This design was run with a modified .lib file in place of the original IHP SG13G2 PDK's. Gate delays, capacitances and power were changed (see the excerpt below), so these are not the results of the original IHP SG13G2. The PDK's .lef, .gds and wire RC files are unchanged.

`src/rtl/sdram_dq_datapath.sv`:
```
// Burst-level DQ data path between the SDRAM command sequencer and the
// per-bit DQ pad buffers.
//   Write: serialises one wide burst onto dq_o/dq_oe/dqm. Beat 0 is driven
//          in the same cycle as start_wr, so it reaches the pads together
//          with the WRITE command through one output register stage.
//   Read:  a token shift register tracks CAS latency plus pad input delay.
//          Beats sampled from dq_i are assembled into rdata. rdata_valid
//          pulses for one cycle when rdata holds a complete burst.
// Ports:
//   clk, rst_n          clock, asynchronous active-low reset
//   start_wr, start_rd  command-issue pulses from the sequencer
//   wdata, wmask        write burst and per-byte mask (beat 0 in LSBs, 1 = masked)
//   rdata, rdata_valid  assembled read burst and its one-cycle valid pulse
//   wr_busy             write beats are being driven
//   rd_inflight         read beats are still expected from the pads
//   protocol_err        sticky command-conflict flag
//   dq_o, dq_oe, dqm    to the pad output, output-enable and DQM registers
//   dq_i                from the pad input register
module sdram_dq_datapath #(
    parameter int unsigned W           = 16,
    parameter int unsigned BURST_LEN   = 4,
    parameter int unsigned CAS_LATENCY = 2,
    parameter int unsigned IN_DELAY    = 2
) (
    input  logic                           clk,
    input  logic                           rst_n,
    input  logic                           start_wr,
    input  logic                           start_rd,
    input  logic [W*BURST_LEN-1:0]         wdata,
    input  logic [BURST_LEN*(W/8)-1:0]     wmask,
    output logic [W*BURST_LEN-1:0]         rdata,
    output logic                           rdata_valid,
    output logic                           wr_busy,
    output logic                           rd_inflight,
    output logic                           protocol_err,
    output logic [W-1:0]                   dq_o,
    output logic [W-1:0]                   dq_oe,
    output logic [W/8-1:0]                 dqm,
    input  logic [W-1:0]                   dq_i
);

    localparam int unsigned BW     = W / 8;
    localparam int unsigned DW     = W * BURST_LEN;
    localparam int unsigned MW     = BW * BURST_LEN;
    localparam int unsigned RD_LAT = 1 + CAS_LATENCY + IN_DELAY;
    localparam int unsigned TOK_D  = RD_LAT + BURST_LEN;
    localparam int unsigned BC_W   = $clog2(BURST_LEN);
    // Token positions that sample dq_i: token i is set in cycle T+1+i
    localparam int unsigned S_LO   = RD_LAT - 1;
    localparam int unsigned S_HI   = RD_LAT + BURST_LEN - 2;
    // A read issued fewer than BURST_LEN cycles ago sits in these positions
    localparam int unsigned RC_HI  = BURST_LEN - 2;
    // Read beats are on the SDRAM bus while their token sits at index
    // CAS_LATENCY..CAS_LATENCY+BURST_LEN-1. A write is refused if any such
    // beat is still ahead of us within BURST_LEN+1 cycles.
    localparam int          TA_HI  = int'(CAS_LATENCY + BURST_LEN) - 1;
    localparam int          TA_LO  = int'(CAS_LATENCY) - int'(BURST_LEN) - 1;

    function automatic logic [TOK_D-1:0] ta_mask_f();
        logic [TOK_D-1:0] m;
        m = '0;
        for (int i = 0; i < int'(TOK_D); i++) begin
            if (i >= TA_LO && i <= TA_HI) m[i] = 1'b1;
        end
        return m;
    endfunction

    localparam logic [TOK_D-1:0] TA_MASK = ta_mask_f();

    typedef enum logic {
        IDLE = 1'b0,
        WR   = 1'b1
    } wr_state_t;

    wr_state_t         state_q;
    logic [BC_W-1:0]   beat_q;
    logic [DW-1:0]     wdata_q;
    logic [MW-1:0]     wmask_q;
    logic [W-1:0]      dq_o_q;
    logic [TOK_D-1:0]  tok_q;
    logic [DW-1:0]     asm_q;

    logic              in_wr;
    logic              ta_conf;
    logic              rd_conf;
    logic              acc_wr;
    logic              err_set;
    logic              beat_en;
    logic              last_beat;
    logic [DW-1:0]     asm_nxt;

    // Command acceptance and conflict detection
    always_comb begin
        in_wr   = (state_q == WR);
        ta_conf = |(tok_q & TA_MASK);
        rd_conf = |tok_q[RC_HI:0];
        acc_wr  = start_wr && !in_wr && !start_rd && !ta_conf;
        err_set = (start_wr && (in_wr || start_rd || ta_conf)) ||
                  (start_rd && rd_conf);
    end

    // Pad drive: beat 0 straight from wdata on acceptance, then latched beats
    always_comb begin
        dq_o    = dq_o_q;
        dq_oe   = '0;
        dqm     = '1;
        wr_busy = 1'b0;
        if (acc_wr) begin
            dq_o    = wdata[W-1:0];
            dq_oe   = '1;
            dqm     = wmask[BW-1:0];
            wr_busy = 1'b1;
        end else if (in_wr) begin
            dq_o    = wdata_q[W-1:0];
            dq_oe   = '1;
            dqm     = wmask_q[BW-1:0];
            wr_busy = 1'b1;
        end
    end

    // Write FSM: the latched burst shifts down one beat per cycle
    always_ff @(posedge clk or negedge rst_n) begin
        if (!rst_n) begin
            state_q <= IDLE;
            beat_q  <= '0;
            wdata_q <= '0;
            wmask_q <= '0;
            dq_o_q  <= '0;
        end else begin
            dq_o_q <= dq_o;
            case (state_q)
                IDLE: begin
                    if (acc_wr) begin
                        state_q <= WR;
                        beat_q  <= '0;
                        wdata_q <= wdata >> W;
                        wmask_q <= wmask >> BW;
                    end
                end
                WR: begin
                    wdata_q <= wdata_q >> W;
                    wmask_q <= wmask_q >> BW;
                    if (beat_q == BC_W'(BURST_LEN - 2)) begin
                        state_q <= IDLE;
                        beat_q  <= '0;
                    end else begin
                        beat_q <= beat_q + BC_W'(1);
                    end
                end
                default: state_q <= IDLE;
            endcase
        end
    end

    // Read sampling windows and assembly (beat 0 ends up in the LSBs)
    always_comb begin
        beat_en   = |tok_q[S_HI:S_LO];
        last_beat = tok_q[S_HI];
        asm_nxt   = {dq_i, asm_q[DW-1:W]};
    end

    assign rd_inflight = |tok_q;

    // Read token pipeline, assembly register and sticky error flag
    always_ff @(posedge clk or negedge rst_n) begin
        if (!rst_n) begin
            tok_q        <= '0;
            asm_q        <= '0;
            rdata        <= '0;
            rdata_valid  <= 1'b0;
            protocol_err <= 1'b0;
        end else begin
            tok_q        <= {tok_q[TOK_D-2:0], start_rd};
            rdata_valid  <= last_beat;
            protocol_err <= protocol_err | err_set;
            if (beat_en) asm_q <= asm_nxt;
            if (last_beat) rdata <= asm_nxt;
        end
    end

endmodule

```
`config.mk`:
```
export PLATFORM = ihp-sg13g2
export DESIGN_NAME = sdram_dq_datapath
export DESIGN_NICKNAME = d
export VERILOG_FILES = /design/src/rtl/sdram_dq_datapath.sv
export SDC_FILE = /design/constraint.sdc
export NUM_CORES = 1
export LEC_CHECK = 0
export ABC_AREA = 1
export BUFFER_PORTS_ARGS = -buffer_cell sg13g2_buf_4
export CAP_MARGIN = 10
export CORE_UTILIZATION = 56
export CTS_BUF_LIST = sg13g2_buf_8
export CTS_CLUSTER_SIZE = 6
export DETAILED_ROUTE_END_ITERATION = 10
export LIB_FILES = /design/modified/sg13g2_stdcell_typ_1p20V_25C.lib
export PLACE_DENSITY = 0.84
export SLEW_MARGIN = 25
export SYNTH_ARGS = -nofsm -noshare
export SYNTH_HDL_FRONTEND = slang
export SYNTH_SLANG_ARGS = --single-unit
```
`constraint.sdc`:
```
create_clock -name clk -period 0.8 [get_ports clk]
set_input_delay 0.04 -clock clk [delete_from_list [all_inputs] [get_ports clk]]
set_output_delay 0.04 -clock clk [all_outputs]
set_load 0.01 [all_outputs]
```
`ihp-sg13g2_excerpts/config.mk`:
```
# From ihp-sg13g2/config.mk (excerpt)
# A value set with ?= is a default, which the design's own settings replace.
export DONT_USE_CELLS += \
sg13g2_lgcp_1 \
sg13g2_sighold \
sg13g2_slgcp_1 \
sg13g2_dfrbp_2
export CORE_MARGIN ?= 17.5
export PLACE_DENSITY ?= 0.65
export MIN_ROUTING_LAYER    ?= Metal2
export MAX_ROUTING_LAYER    ?= Metal5
```
`ihp-sg13g2_excerpts/tech.lef`:
```
# From ihp-sg13g2/lef/sg13g2_tech.lef (excerpt)
LAYER Metal2
  TYPE ROUTING ;
  DIRECTION VERTICAL ;
  PITCH 0.48 ;
  WIDTH 0.20 ;
END Metal2
LAYER Metal3
  TYPE ROUTING ;
  DIRECTION HORIZONTAL ;
  PITCH 0.42 ;
  WIDTH 0.20 ;
END Metal3
LAYER Metal4
  TYPE ROUTING ;
  DIRECTION VERTICAL ;
  PITCH 0.48 ;
  WIDTH 0.20 ;
END Metal4
LAYER Metal5
  TYPE ROUTING ;
  DIRECTION HORIZONTAL ;
  PITCH 0.42 ;
  WIDTH 0.20 ;
END Metal5
# From ihp-sg13g2/lef/sg13g2_stdcell.lef (excerpt)
SITE CoreSite
  CLASS CORE ;
  SIZE 0.48 BY 3.78 ;
END CoreSite
```
`ihp-sg13g2_excerpts/setRC.tcl`:
```
# From ihp-sg13g2/setRC.tcl (excerpt)
# Resistance in kohm and capacitance in pF, per um of wire. Final timing uses extracted values instead.
set_layer_rc -layer Metal2 -resistance 2.53519E-03 -capacitance 1.69121E-04
set_layer_rc -layer Metal3 -resistance 1.54329E-03 -capacitance 1.82832E-04
set_layer_rc -layer Metal4 -resistance 6.31424E-04 -capacitance 1.66454E-04
set_layer_rc -layer Metal5 -resistance 6.84051E-04 -capacitance 8.57431E-05
set_wire_rc -signal -resistance 2.07259E-03 -capacitance 1.73072E-04
set_wire_rc -clock -resistance 2.48603E-03 -capacitance 1.44812E-04
```
`ihp-sg13g2_excerpts/modified/cells.lib`:
```
/* Modified .lib (not the original IHP SG13G2 values) */
/* An excerpt, not the whole library; the values are the modified ones that the flow read. It holds,
   for a selection of cell families, the type with the most instances after synthesis (run 1). Some
   cells of the worst setup path after layout (run 1) are included. Delay tables are given for some
   arcs of that path, cut to the rows and columns near its slews and loads. The other tables are
   samples, cut to their first index points. Other cells, attributes and tables are omitted. */
/* /design/modified/sg13g2_stdcell_typ_1p20V_25C.lib (modified) */
library (sg13g2_stdcell_typ_1p20V_25C) {
  delay_model : table_lookup;
  capacitive_load_unit (1,pf);
  leakage_power_unit : "1pW";
  time_unit : "1ns";
  voltage_unit : "1V";
  nom_voltage : 1.2;
  power_lut_template (POWER_7x7ds1) {
    variable_1 : input_transition_time;
    variable_2 : total_output_net_capacitance;
  }
  lu_table_template (TIMING_DELAY_7x7ds1) {
    variable_1 : input_net_transition;
    variable_2 : total_output_net_capacitance;
  }
  power_lut_template (passive_POWER_7x1ds1) {
    variable_1 : input_transition_time;
  }
  cell (sg13g2_a21oi_1) {
    area : 9.072;
    cell_leakage_power : 51.5147;
    pin (Y) {
      direction : "output";
      function : "!((A1*A2)+B1)";
      max_capacitance : 0.3;
      timing () {
        related_pin : "A1";
        timing_sense : negative_unate;
        timing_type : combinational;
        cell_rise (TIMING_DELAY_7x7ds1) {
          index_1 ("0.0186, 0.0966, 0.174");
          index_2 ("0.001, 0.0234, 0.039");
          values ( \
            "0.0473793, 0.18049, 0.271423", \
            "0.0733743, 0.213274, 0.304635", \
            "0.087604, 0.240837, 0.333361" \
          );
        }
      }
    }
    pin (A1) {
      direction : "input";
      capacitance : 0.00244128;
    }
    pin (A2) {
      direction : "input";
      capacitance : 0.00247009;
    }
    pin (B1) {
      direction : "input";
      capacitance : 0.00233141;
    }
  }
  cell (sg13g2_buf_1) {
    area : 7.2576;
    cell_leakage_power : 54.0553;
    pin (X) {
      direction : "output";
      function : "A";
      max_capacitance : 0.3;
    }
    pin (A) {
      direction : "input";
      capacitance : 0.00183335;
    }
  }
  cell (sg13g2_buf_8) {
    area : 23.5872;
    pin (X) {
      direction : "output";
      function : "A";
      max_capacitance : 2.4;
      timing () {
        related_pin : "A";
        timing_sense : positive_unate;
        timing_type : combinational;
        cell_fall (TIMING_DELAY_7x7ds1) {
          index_1 ("0.0186, 0.0966");
          index_2 ("0.001, 0.1872");
          values ( \
            "0.0371941, 0.0758646", \
            "0.0591168, 0.0985011" \
          );
        }
      }
    }
    pin (A) {
      direction : "input";
      capacitance : 0.00693828;
    }
  }
  cell (sg13g2_dfrbpq_1) {
    area : 48.9888;
    cell_leakage_power : 239.943;
    pin (Q) {
      direction : "output";
      function : "IQ";
      max_capacitance : 0.3;
    }
    pin (CLK) {
      direction : "input";
      capacitance : 0.00332362;
      internal_power () {
        rise_power (passive_POWER_7x1ds1) {
          index_1 ("0.0186, 0.0966");
          values ( \
            "0.0153551, 0.0148181" \
          );
        }
      }
    }
    pin (D) {
      direction : "input";
      capacitance : 0.00170354;
    }
    pin (RESET_B) {
      direction : "input";
      capacitance : 0.00610399;
    }
    ff (IQ,IQN) {
      clear : "RESET_B'";
      clocked_on : "CLK";
      next_state : "D";
    }
  }
  cell (sg13g2_dfrbpq_2) {
    area : 50.8032;
    pin (Q) {
      direction : "output";
      function : "IQ";
      max_capacitance : 0.6;
      timing () {
        related_pin : "CLK";
        timing_sense : non_unate;
        timing_type : rising_edge;
        cell_fall (TIMING_DELAY_7x7ds1) {
          index_1 ("0.0186, 0.0966, 0.174");
          index_2 ("0.001, 0.0468");
          values ( \
            "0.131769, 0.181044", \
            "0.161455, 0.210672", \
            "0.181454, 0.230667" \
          );
        }
      }
    }
    pin (CLK) {
      direction : "input";
      capacitance : 0.00333487;
    }
    pin (D) {
      direction : "input";
      capacitance : 0.00170794;
    }
    pin (RESET_B) {
      direction : "input";
      capacitance : 0.00615686;
    }
    ff (IQ,IQN) {
      clear : "RESET_B'";
      clocked_on : "CLK";
      next_state : "D";
    }
  }
  cell (sg13g2_inv_1) {
    area : 5.4432;
    cell_leakage_power : 54.1828;
    pin (Y) {
      direction : "output";
      function : "!(A)";
      max_capacitance : 0.3;
    }
    pin (A) {
      direction : "input";
      capacitance : 0.00275275;
    }
  }
  cell (sg13g2_inv_2) {
    area : 7.2576;
    pin (Y) {
      direction : "output";
      function : "!(A)";
      max_capacitance : 0.6;
      timing () {
        related_pin : "A";
        timing_sense : negative_unate;
        timing_type : combinational;
        cell_fall (TIMING_DELAY_7x7ds1) {
          index_1 ("0.0186, 0.0966");
          index_2 ("0.001, 0.0468, 0.078");
          values ( \
            "0.0134962, 0.0559002, 0.0828017", \
            "0.0266901, 0.0914542, 0.120931" \
          );
        }
      }
    }
    pin (A) {
      direction : "input";
      capacitance : 0.00544788;
    }
  }
  cell (sg13g2_mux2_1) {
    area : 18.144;
    cell_leakage_power : 192.144;
    pin (X) {
      direction : "output";
      function : "(!S*A0)+(S*A1)";
      max_capacitance : 0.3;
      timing () {
        related_pin : "A0";
        timing_sense : positive_unate;
        timing_type : combinational;
        cell_rise (TIMING_DELAY_7x7ds1) {
          index_1 ("0.0186, 0.0966, 0.174");
          index_2 ("0.001, 0.0234, 0.039");
          values ( \
            "0.0528785, 0.100146, 0.129856", \
            "0.0766482, 0.124138, 0.153913", \
            "0.0928234, 0.140911, 0.170782" \
          );
        }
      }
      internal_power () {
        related_pin : "S";
        rise_power (POWER_7x7ds1) {
          index_1 ("0.0186, 0.0966");
          index_2 ("0.001, 0.0234");
          values ( \
            "0.0135244, 0.0140915", \
            "0.0133883, 0.0139266" \
          );
        }
      }
    }
    pin (A0) {
      direction : "input";
      capacitance : 0.00336447;
    }
    pin (A1) {
      direction : "input";
      capacitance : 0.00349038;
    }
    pin (S) {
      direction : "input";
      capacitance : 0.00611088;
    }
  }
  cell (sg13g2_nand2_1) {
    area : 7.2576;
    cell_leakage_power : 67.4338;
    pin (Y) {
      direction : "output";
      function : "!(A*B)";
      max_capacitance : 0.3;
      internal_power () {
        related_pin : "B";
        rise_power (POWER_7x7ds1) {
          index_1 ("0.0186, 0.0966, 0.174");
          index_2 ("0.001, 0.0234");
          values ( \
            "0.00281968, 0.00303295", \
            "0.00259917, 0.00283617", \
            "0.00276733, 0.00274703" \
          );
        }
      }
    }
    pin (A) {
      direction : "input";
      capacitance : 0.0026262;
    }
    pin (B) {
      direction : "input";
      capacitance : 0.00271009;
    }
  }
  cell (sg13g2_nand3_1) {
    area : 9.072;
    pin (Y) {
      direction : "output";
      function : "!(A*B*C)";
      max_capacitance : 0.3;
      timing () {
        related_pin : "A";
        timing_sense : negative_unate;
        timing_type : combinational;
        cell_fall (TIMING_DELAY_7x7ds1) {
          index_1 ("0.0186, 0.0966");
          index_2 ("0.001, 0.0234, 0.039");
          values ( \
            "0.0246006, 0.100936, 0.153051", \
            "0.0388755, 0.121565, 0.173977" \
          );
        }
      }
    }
    pin (A) {
      direction : "input";
      capacitance : 0.00262059;
    }
    pin (B) {
      direction : "input";
      capacitance : 0.00273864;
    }
    pin (C) {
      direction : "input";
      capacitance : 0.00271104;
    }
  }
  cell (sg13g2_nor2_1) {
    area : 7.2576;
    cell_leakage_power : 70.485;
    pin (Y) {
      direction : "output";
      function : "!(A+B)";
      max_capacitance : 0.3;
    }
    pin (A) {
      direction : "input";
      capacitance : 0.00243254;
    }
    pin (B) {
      direction : "input";
      capacitance : 0.00233525;
    }
  }
  cell (sg13g2_nor2_2) {
    area : 10.8864;
    pin (Y) {
      direction : "output";
      function : "!(A+B)";
      max_capacitance : 0.3;
      timing () {
        related_pin : "A";
        timing_sense : negative_unate;
        timing_type : combinational;
        cell_rise (TIMING_DELAY_7x7ds1) {
          index_1 ("0.0186, 0.0966");
          index_2 ("0.001, 0.0234");
          values ( \
            "0.0311217, 0.0839004", \
            "0.0495552, 0.108149" \
          );
        }
      }
    }
    pin (A) {
      direction : "input";
      capacitance : 0.00464266;
    }
    pin (B) {
      direction : "input";
      capacitance : 0.00448346;
    }
  }
  cell (sg13g2_o21ai_1) {
    area : 9.072;
    cell_leakage_power : 55.7216;
    pin (Y) {
      direction : "output";
      function : "!((A1+A2)*B1)";
      max_capacitance : 0.3;
      timing () {
        related_pin : "A2";
        timing_sense : negative_unate;
        timing_type : combinational;
        cell_rise (TIMING_DELAY_7x7ds1) {
          index_1 ("0.0186, 0.0966");
          index_2 ("0.001, 0.0234, 0.039");
          values ( \
            "0.0350903, 0.129818, 0.194242", \
            "0.0527384, 0.151195, 0.21583" \
          );
        }
      }
    }
    pin (A1) {
      direction : "input";
      capacitance : 0.00310183;
    }
    pin (A2) {
      direction : "input";
      capacitance : 0.00307335;
    }
    pin (B1) {
      direction : "input";
      capacitance : 0.00295286;
    }
  }
}
```
# results with the modified .lib
**Use of the excerpt's cells after synthesis (run 1)**

Cells by type:

| cell | number | total area (um^2) |
|---|---|---|
| dfrbpq_1 | 195 | 9552.8 |
| nand2_1 | 103 | 747.5 |
| mux2_1 | 82 | 1487.8 |
| nand3_1 | 68 | 616.9 |
| o21ai_1 | 67 | 607.8 |
| inv_1 | 57 | 310.3 |
| buf_1 | 43 | 312.1 |
| nor2_1 | 37 | 268.5 |
| a21oi_1 | 33 | 299.4 |
| buf_8 | 4 | 94.3 |
| nor2_2 | 2 | 21.8 |
| inv_2 | 2 | 14.5 |
| types not in the excerpt (8) | 102 | 1132.2 |
| all cells | 795 | 15465.9 |

**Slew, load and delay along the final worst setup path (run 1)**

With extracted wires. A load is pins plus wire; the timer also models wire resistance, so a delay can differ from the table's value at that load.

- Path type: reg-to-output
- Clock arrival at the launching flip-flop: 0.1588 ns

Arc by arc:

| cell | timing arc | transitions | wire delay to the input (ns) | slew at the input (ns) | fanout | output load (pF) | arc delay (ns) |
|---|---|---|---|---|---|---|---|
| dfrbpq_2 | CLK -> Q | rise -> fall | 0.0000 | 0.0192 | 2 | 0.0161 | 0.1481 |
| nor2_2 | A -> Y | fall -> rise | 0.0003 | 0.0297 | 2 | 0.0150 | 0.0670 |
| inv_2 | A -> Y | rise -> fall | 0.0002 | 0.0608 | 1 | 0.0115 | 0.0331 |
| nor2_2 | A -> Y | fall -> rise | 0.0002 | 0.0233 | 1 | 0.0106 | 0.0550 |
| nand3_1 | A -> Y | rise -> fall | 0.0002 | 0.0506 | 1 | 0.0076 | 0.0536 |
| buf_8 | A -> X | fall -> fall | 0.0001 | 0.0488 | 4 | 0.0440 | 0.0542 |
| buf_8 | A -> X | fall -> fall | 0.0014 | 0.0189 | 7 | 0.0296 | 0.0430 |
| buf_8 | A -> X | fall -> fall | 0.0008 | 0.0153 | 6 | 0.0242 | 0.0410 |
| o21ai_1 | A2 -> Y | fall -> rise | 0.0002 | 0.0142 | 2 | 0.0131 | 0.0850 |
| buf_4 | A -> X | rise -> rise | 0.0001 | 0.0944 | 1 | 0.0137 | 0.0719 |

- Data arrival time: 0.8143 ns
- Required time: 0.7600 ns
- Setup slack: -0.0543 ns

# results with the modified .lib
==> results of run 1 <==
[what timing repair did]
item	CTS	global route
hold buffers	27	12
endpoints found under the setup margin	35	48
gates resized for setup	24	64
hold endpoints to repair	28	18
pin swaps	9	17
setup buffers	25	21
[layout make-up]
type,instances,area (um^2),share of cell area [%]
flip-flops and latches,195,9560,45.0
repair buffers,409,5300,25.0
multi-input cells,471,4860,22.9
clock buffers,49,1160,5.45
inverters,59,328,1.55
clock inverters,3,16.3,0.0769
[cell usage in the layout, fill, tap and decap left out, drive strengths merged]
master	Yosys	routed
buf	70	419
nand2	133	133
nand2b	36	36
nor3	1	1
inv	59	62
nor2	39	39
o21ai	67	67
dlygate4sd3	0	39
nand3	68	68
dfrbpq	195	195
mux2	82	82
nand4	9	9
a21oi	33	33
nand3b	3	3
[registers in the layout, indices dropped and copies added, names as in the netlist]
name          flops
rdata            64
asm_q            48
wdata_q          48
dq_o_q           16
tok_q             8
wmask_q           6
beat_q            2
in_wr             1
protocol_err      1
rdata_valid       1
[cells by family after synthesis]
kind of cell,Yosys count,synth area share (%)
and+or+nand+nor,289,15.9
DFF,195,61.8
buffers and inverters,129,6.89
AOI/OAI and AO/OA,100,5.87
muxes,82,9.62
[worst reg2reg max path, stage by stage, from the launching register on]
cell      delay (ps)
dfrbpq_2         150
nor2_2            70
inv_2             30
nor2_2            60
nand3_1           50
buf_8             50
buf_16            40
buf_16            40
o21ai_1           70
buf_2             50
buf_1             30
buf_1             30
buf_1             40
[per-stage QoR]
stage | instance area, um^2 | utilization, % | hold slack, ps | setup WS (ps)
6_report | 21200 | 78.8 | 19.3 | -54.3
5_1_grt | 21200 | 78.8 | 0.670 | -119
4_1_cts | 20400 | 75.9 | 0.647 | 2.61
3_5_place_dp | 18500 | 68.8 | 107 | 40.1
3_3_place_gp | 18500 | 68.8 | 108 | 68.9
2_1_floorplan | 15500 | - | 65.5 | 169
[report_power, final]
group	internal, uW	switching (uW)
logic	3400	2120
registers	21700	640
clock network	4890	2730
[worst paths after layout]
check	to	slack (ps)	from
worst max-delay path	dq_o[9]	-50	in_wr$_DFF_PN0_
worst min-delay path	dq_o_q[8]$_DFF_PN0_	20	wdata[8]
worst max register to register	dq_o_q[12]$_DFF_PN0_	-10	in_wr$_DFF_PN0_
worst min register to register	tok_q[1]$_DFF_PN0_	160	tok_q[0]$_DFF_PN0_
max in group asynchronous	rdata[8]$_DFFE_PN0P_	450	rst_n
min in group asynchronous	rdata[52]$_DFFE_PN0P_	110	rst_n
[synthesized netlist by cell type]
cell / instances / area [um^2]
buf_4: 3 / 43.5
buf_8: 4 / 94.3
nand4_1: 9 / 98.0
nand3b_1: 3 / 38.1
nand2b_1: 36 / 327
buf_1: 43 / 312
inv_2: 2 / 14.5
nand2_2: 30 / 327
buf_2: 17 / 154
a21oi_1: 33 / 299
buf_16: 3 / 136
dfrbpq_1: 195 / 9550
nor2_1: 37 / 269
nor3_1: 1 / 9.07
o21ai_1: 67 / 608
nor2_2: 2 / 21.8
nand2_1: 103 / 748
nand3_1: 68 / 617
inv_1: 57 / 310
mux2_1: 82 / 1490
[layer usage]
metal	wire, um	global-route usage, %	vias up	share of wire [%]
Metal1	-	-	3541	-
Metal2	18500	26.3	3198	55
Metal3	13600	15.9	177	41
Metal4	1300	0.254	0	3.9
Metal5	0	0	-	0
==> impl_results.md, run 1 <==
* Outcome: finished with violations
* Failing checks: max-fanout violations, negative setup slack
* Worst path most repeated cell: buf_8
* Crit share post-route at 107%
* Vias in the first global route at 6991
* Layout cell share with drive strength beyond 1 at 27.7%
* Clock period minus worst slack at 854 ps
* Antenna diodes at 0
* Post-synth cell types at 20
* Net Count, Synth at 887
* CP top delay family: buffers and inverters
* Worst EP required at 760 ps
* Initial antenna violation count at 0
* Clock tree buffer depth at 3
* DRC Markers at 0
* FF+latch count, synth at 195
* Crit-path max FO at 7
* Max-fanout violation count at 1
* Top Ports at 194
* RSZ-0062 raised after global routing: true
* Chip Height at 201 um
* Layout area overhead at 37.2%
* Final hold viol count at 0
* DIE AREA at 40500 um^2
* Final net count at 1277
* Type of the worst setup path: reg2out
* Worst slew pin tran at 157 ps
* Syn Inst Count at 795
* TNS Setup at -954 ps
* Maximum number of pins on one net before global-route repair at 17
* Power per cell area at 1670 nW/um^2
* Worst skew pair latency at 160 ps
* Worst rel slew slack at 93.7%
* CP Launch Type: flip-flop
* MaxCap Viol Count at 0
* CTS tree: built
* Die W at 201 um
* Initial cell density of the core at 57.5%
* PortBufs at 193
* HPWL after DPL at 23.1 mm
* Worst Setup Slack, final at -54.3 ps
* Fillers at 963
* Non-Filler Instances at 1186
* Final setup violation count at 35
* Register area share after synthesis at 61.8%
* Vias at 6916
* Tap Cells at 0
* Clk sinks at 195
* Drt first pass iters at 5
* Post-Route WL at 33.4 mm
* Worst Path Arrival at 810 ps
* Via density at 5.83
* Iter 0 DRT Violations at 382
* Mapped Area at 15500 um^2
* Critical-path cell list: nor2_2 > inv_2 > nor2_2 > nand3_1 > buf_8 > buf_8 > buf_8 > o21ai_1 > buf_4
* Row count at 43
* Fmax at 1170 MHz
* Slowest stage delay, CP at 150 ps
* First-pass GRT wire length at 47.5 mm
* Worst path slowest cell: dfrbpq_2
* Hold/Removal Path Class: in2reg
* Worst path buffer plus inverter count at 5
* CP Capture Type: primary output
* Synth warnings at 1
* Gr ovfl total at 0
* Number of stages on the worst setup path at 9
* Peak supply drop at 15.0 mV
* All-Layer GR Usage at 10.3%
* Wirelength per Cell at 28.2 um
* Gpl congestion at 0.543
* Mean Syn Cell Area at 19.5 um^2
* Dpl cells at 1052
* CTS buffer count at 49
* CTS Root Cell: buf_8
* Leakage power at 0.312 uW
* CORE AREA at 26900 um^2
* Max Slew Vio Count at 0
* Clock transition at path regs at 20 ps
* R2R depth at 12
* Final Power at 35500 uW
* ANT nets after route at 0
* WHS Path Cells at 3
* Layout Skew at 5.81 ps
* Max H-tree Level at 5
Note: power is estimated with default switching activity, not from simulation.
==> run 2, diff against run 1 <==
Settings changed: CORE_ASPECT_RATIO from default to 0.7.
# results with the modified .lib
==> run 2 against run 1 <==
  * The flow still finishes with violations (max-fanout violations, negative setup slack)
  * Wire length is 6.1% higher
  * Clock power is 1% higher
  * Worst setup slack worse by 15 ps
  * Worst hold slack worse by 3.0 ps
  * Combinational power is 1% higher
  * Design area is 1.4% higher
  * Clock skew is 1.7 ps lower
  * Critical path depth is 1 higher
  * Largest power group unchanged
==> impl_results.md, run 2 (synthesis gave the netlist of run 1 again) <==
* Outcome: finished with violations (unchanged)
* Failing checks: max-fanout violations, negative setup slack (unchanged)
* Crit-path max FO at 8 (was 7)
* DIE AREA at 40700 um^2 (was 40500 um^2)
* Maximum number of pins on one net before global-route repair at 17 (unchanged)
* Layout Skew at 4.11 ps (was 5.81 ps)
* CP Launch Type: flip-flop (unchanged)
* Vias in the first global route at 7187 (was 6991)
* CORE AREA at 27000 um^2 (was 26900 um^2)
* Row count at 36 (was 43)
* HPWL after DPL at 24.6 mm (was 23.1 mm)
* RSZ-0062 raised after global routing: true (unchanged)
* Largest registers: rdata: 64 flops, asm_q: 48 flops, wdata_q: 48 flops (unchanged)
* Layout cell share with drive strength beyond 1 at 28.0% (was 27.7%)
* Layout area overhead at 39.2% (was 37.2%)
* Peak supply drop at 34.9 mV (was 15.0 mV)
* Hold/Removal Path Class: in2reg (unchanged)
* Max Slew Vio Count at 0 (unchanged)
* Tap Cells at 0 (unchanged)
* Clk sinks at 195 (unchanged)
* PortBufs at 193 (unchanged)
* Largest reg by FF count: rdata (unchanged)
* Initial antenna violation count at 0 (unchanged)
* Initial cell density of the core at 57.3% (was 57.5%)
* Largest register FFs at 64 (unchanged)
* Iter 0 DRT Violations at 390 (was 382)
* Crit share post-route at 109% (was 107%)
* Drt first pass iters at 6 (was 5)
* Chip Height at 174 um (was 201 um)
* Worst EP required at 760 ps (about the same)
* Via density at 5.85 (was 5.83)
* Worst rel slew slack at 93.8% (was 93.7%)
* CTS tree: built (unchanged)
* Max H-tree Level at 5 (unchanged)
* DP Worst Slack at 47.7 ps (was 40.1 ps)
* Final hold viol count at 0 (unchanged)
* Top Ports at 194 (unchanged)
* First-pass GRT wire length at 52.1 mm (was 47.5 mm)
* Clock period minus worst slack at 869 ps (was 854 ps)
* Post-layout util at 79.8% (was 78.8%)
* CTS buffer count at 49 (unchanged)
* Antenna diodes at 0 (unchanged)
* Worst Setup Slack, final at -69.1 ps (was -54.3 ps)
* Post-Route WL at 35.4 mm (was 33.4 mm)
* Commonest non-fill, non-tap cell in the layout: dfrbpq_1 (unchanged)
* Die W at 234 um (was 201 um)
* Clock transition at path regs at 20 ps (about the same)
* Type of the worst setup path: reg2out (unchanged)
* Gpl congestion at 0.516 (was 0.543)
* MaxCap Viol Count at 0 (unchanged)
* Leakage power at 0.308 uW (was 0.312 uW)
* Power per cell area at 1660 nW/um^2 (was 1670 nW/um^2)
* Most frequent cells in the layout: 192 x dfrbpq_1, 181 x buf_4, 137 x buf_1 (was 192 x dfrbpq_1, 181 x buf_4, 134 x buf_1)
* Max-fanout violation count at 1 (unchanged)
* Clock tree buffer depth at 3 (unchanged)
* Final net count at 1287 (was 1277)
* Vias at 7000 (was 6916)
* DP Area at 18600 um^2 (was 18500 um^2)
* Worst skew pair latency at 160 ps (about the same)
* ANT nets after route at 0 (unchanged)
* Wirelength per Cell at 29.6 um (was 28.2 um)
* Gr ovfl total at 0 (unchanged)
* CTS Root Cell: buf_8 (unchanged)
* DRC Markers at 0 (unchanged)
* Worst slew pin tran at 155 ps (was 157 ps)
* CP Capture Type: primary output (unchanged)
* Final Power at 35700 uW (was 35500 uW)
* Final setup violation count at 39 (was 35)
* Worst Path Arrival at 830 ps (was 810 ps)
* All-Layer GR Usage at 11.0% (was 10.3%)
* Final Cell Area at 21500 um^2 (was 21200 um^2)
* Fmax at 1150 MHz (was 1170 MHz)
[run 2: cell count changes in the layout (fill, tap and decap cells not counted), sizes merged]
cell	before	now
buf	419	429
[run 2: path summary, 6_finish.rpt]
| kind | startpoint | to | slack, ps | depth (start not counted) |
|---|---|---|---|---|
| worst max-delay path | tok_q[2]$_DFF_PN0_ | dq_o[12] | -70 | 10 |
| worst min register to register | tok_q[5]$_DFF_PN0_ | tok_q[6]$_DFF_PN0_ | 160 | 0 |
| worst max register to register | tok_q[2]$_DFF_PN0_ | wdata_q[41]$_DFFE_PN0P_ | -60 | 14 |
| worst min-delay path | wdata[13] | dq_o_q[13]$_DFF_PN0_ | 20 | 3 |
| min in group asynchronous | rst_n | rdata[58]$_DFFE_PN0P_ | 100 | 2 |
| max in group asynchronous | rst_n | dq_o_q[11]$_DFF_PN0_ | 450 | 4 |
[run 2: layer usage]
| layer | track usage (%) | wire length (um) |
|---|---|---|
| Metal5 | 0 | 11 |
| Metal3 | 17.0 | 14700 |
| Metal2 | 27.9 | 19600 |
| Metal4 | 0.182 | 1130 |
[run 2: final cells by class]
| class | instances | area [um^2] |
|---|---|---|
| Clock buffer | 49 | 1160 |
| Clock inverter | 3 | 16.3 |
| Fill cell | 965 | 5450 |
| Inverter | 59 | 336 |
| Multi-Input combinational cell | 471 | 4870 |
| Sequential cell | 195 | 9560 |
| Timing Repair Buffer | 419 | 5590 |
[run 2: repair_timing]
action / CTS / global route
hold endpoints to repair: 27 / 16
setup endpoints to repair: 36 / 47
pin swaps: 9 / 13
resized for setup: 29 / 72
setup buffers: 29 / 27
hold buffers: 27 / 12
[run 2: critical path, stage by stage (launching register included)]
cell      delay (ps)
dfrbpq_2         150
nor2_2            50
buf_1             40
nand3_1           60
inv_2             30
nand3_1           50
buf_8             60
buf_8             40
buf_8             40
o21ai_1           80
buf_4             70
[run 2: report_power, final]
group,total [uW],switching [uW],internal (uW)
sequential,22400,721,21700
combinational,5580,2150,3430
clock,7710,2820,4890
[run 2: stage by stage]
stage          cells  setup TNS (ps)  hold WS [ps]
3_3_place_gp    1057               0           110
2_1_floorplan    795               0          65.5
4_1_cts         1165           -16.7         0.493
5_1_grt         1196           -5030          1.83
3_5_place_dp    1057               0           107
6_report        1196           -1800          16.4
==> run 3, diff against run 2 <==
Settings changed: PLACE_DENSITY 0.84 to 0.81, RECOVER_POWER from default to 100.
# results with the modified .lib
==> run 3 against run 2 <==
  * The run still ends with max-fanout violations, negative setup slack unresolved
  * Clock power decreased by 1%
  * Via count decreased by 3.9%
  * Critical endpoint is now dq_o[6]
  * Register-to-register slack improved by 100 ps
  * Critical path depth increased by 2
  * Combinational power decreased by 11%
  * Cell count decreased by 2.7%
  * Sequential share of layout area increased by 2.7 points
==> impl_results.md, run 3 (synthesis gave the netlist of run 1 again) <==
* Chip Height at 174 um (unchanged)
* Initial cell density of the core at 57.3% (unchanged)
* Worst Path Arrival at 810 ps (was 830 ps)
* Power per cell area at 1720 nW/um^2 (was 1660 nW/um^2)
* Max-fanout violation count at 1 (unchanged)
* Final hold viol count at 0 (unchanged)
* Tap Cells at 0 (unchanged)
* PortBufs at 193 (unchanged)
* MaxCap Viol Count at 0 (unchanged)
* Wirelength per Cell at 28.2 um (was 29.6 um)
* Fillers at 1067 (was 965)
* Worst EP required at 760 ps (about the same)
* Dpl cells at 1046 (was 1057)
* Worst rel slew slack at 93.4% (was 93.8%)
* Clk sinks at 195 (unchanged)
* Post-Route WL at 32.8 mm (was 35.4 mm)
* Vias at 6727 (was 7000)
* Layout Skew at 3.85 ps (was 4.11 ps)
* ANT nets after route at 0 (unchanged)
* Vias in the first global route at 6987 (was 7187)
* Die W at 234 um (unchanged)
* Clock tree buffer depth at 3 (unchanged)
* RSZ-0062 raised after global routing: true (unchanged)
* Hold/Removal Path Class: in2reg (unchanged)
* Fmax at 1180 MHz (was 1150 MHz)
* All-Layer GR Usage at 10.5% (was 11.0%)
* Storage cell area at 9560 um^2 (unchanged)
* Worst skew pair latency at 160 ps (about the same)
* CTS buffer count at 49 (unchanged)
* CP Launch Type: input pin (was flip-flop)
* DRC Markers at 0 (unchanged)
* Leakage power at 0.330 uW (was 0.308 uW)
* CP Capture Type: primary output (unchanged)
* Clock period minus worst slack at 847 ps (was 869 ps)
* First-pass GRT wire length at 49.4 mm (was 52.1 mm)
* DIE AREA at 40700 um^2 (unchanged)
* Layout area overhead at 31.2% (was 39.2%)
* Gpl congestion at 0.520 (was 0.516)
* Max H-tree Level at 5 (unchanged)
* Via density at 5.78 (was 5.85)
* Worst slew pin tran at 166 ps (was 155 ps)
* Peak supply drop at 29.0 mV (was 34.9 mV)
* Antenna diodes at 0 (unchanged)
* Footprint of the multi-input gates at 4850 um^2 (was 4870 um^2)
* Clock transition at path regs at 20 ps (about the same)
* Commonest non-fill, non-tap cell in the layout: dfrbpq_1 (unchanged)
* Worst Setup Slack, final at -46.9 ps (was -69.1 ps)
* Final setup violation count at 19 (was 39)
* Row count at 36 (unchanged)
* Non-Filler Instances at 1164 (was 1196)
* CORE AREA at 27000 um^2 (unchanged)
* CTS tree: built (unchanged)
* CTS Root Cell: buf_8 (unchanged)
* Final net count at 1255 (was 1287)
* Crit-path max FO at 8 (unchanged)
* DP Worst Slack at 59.4 ps (was 47.7 ps)
* Largest reg by FF count: rdata (unchanged)
* Crit share post-route at 106% (was 109%)
* Iter 0 DRT Violations at 414 (was 390)
* Drt first pass iters at 5 (was 6)
* Max Slew Vio Count at 0 (unchanged)
* Initial antenna violation count at 0 (unchanged)
* Largest register FFs at 64 (unchanged)
* HPWL after DPL at 24.7 mm (was 24.6 mm)
* Layout cell share with drive strength beyond 1 at 20.5% (was 28.0%)
* Type of the worst setup path: in2out (was reg2out)
* Final Power at 34900 uW (was 35700 uW)
* Most frequent cells in the layout: 192 x dfrbpq_1, 179 x buf_1, 129 x buf_4 (was 192 x dfrbpq_1, 181 x buf_4, 137 x buf_1)
* Maximum number of pins on one net before global-route repair at 17 (unchanged)
* Gr ovfl total at 0 (unchanged)
* Largest registers: rdata: 64 flops, asm_q: 48 flops, wdata_q: 48 flops (unchanged)
* Top Ports at 194 (unchanged)
* Outcome: finished with violations (unchanged)
* Failing checks: max-fanout violations, negative setup slack (unchanged)
* Worst hold slack at 15.4 ps (was 16.4 ps)
==> run 3: area by class of cell <==
class | count | area share (%)
Multi-Input combinational cell | 471 | 23.9
Sequential cell | 195 | 47.1
Clock inverter | 3 | 0.0805
Inverter | 59 | 1.62
Timing Repair Buffer | 387 | 21.6
Clock buffer | 49 | 5.70
==> run 3: layer usage <==
metal / track usage [%] / routed length [um] / vias to the layer above
Metal5: 0 / 0 / -
Metal3: 17.0 / 14500 / 145
Metal4: 0.0961 / 653 / 0
Metal1: - / - / 3497
Metal2: 25.7 / 17600 / 3085
==> run 3: power breakdown <==
part	switching (uW)	internal (uW)
clock network	2730	4890
logic	2000	2940
registers	670	21700
total	5410	29500
==> run 3: worst max-delay path: stages <==
cell           delay (ps)
dlygate4sd3_1         210
buf_1                  60
nor2_2                 60
inv_1                  30
nor2_1                 40
nand3_1                70
buf_8                  60
buf_4                  50
buf_2                  50
nand2b_1               30
o21ai_1                50
buf_4                  50
==> run 3: final timing paths <==
kind                                          end  slack, ps          startpoint  cells after the start
setup / recovery                          dq_o[6]        -50            start_rd                     12
hold reg to reg                tok_q[5]$_DFF_PN0_        160  tok_q[4]$_DFF_PN0_                      0
hold / removal              asm_q[51]$_DFFE_PN0P_         20             dq_i[3]                      2
setup reg to reg           wmask_q[1]$_DFFE_PN0P_         40  tok_q[1]$_DFF_PN0_                     11
min in group asynchronous   asm_q[55]$_DFFE_PN0P_        200               rst_n                      2
max in group asynchronous     dq_o_q[6]$_DFF_PN0_        270               rst_n                      4
==> run 3: repair_timing <==
action | 4_1_cts | 5_1_grt
gates resized for setup | 16 | 25
setup buffers | 9 | 18
setup endpoints to repair | 25 | 43
pin swaps | 3 | 10
hold endpoints to repair | 38 | 6
hold buffers | 38 | 3
==> run 3: per-stage QoR <==
step / instance area [um^2] / utilization, % / TNS [ps]
global route: 20300 / 75.2 / -1480
floorplan: 15500 / - / 0
CTS: 20400 / 75.6 / -35.0
detailed placement: 18500 / 68.5 / 0
global placement: 18500 / 68.5 / 0
finish: 20300 / 75.2 / -251
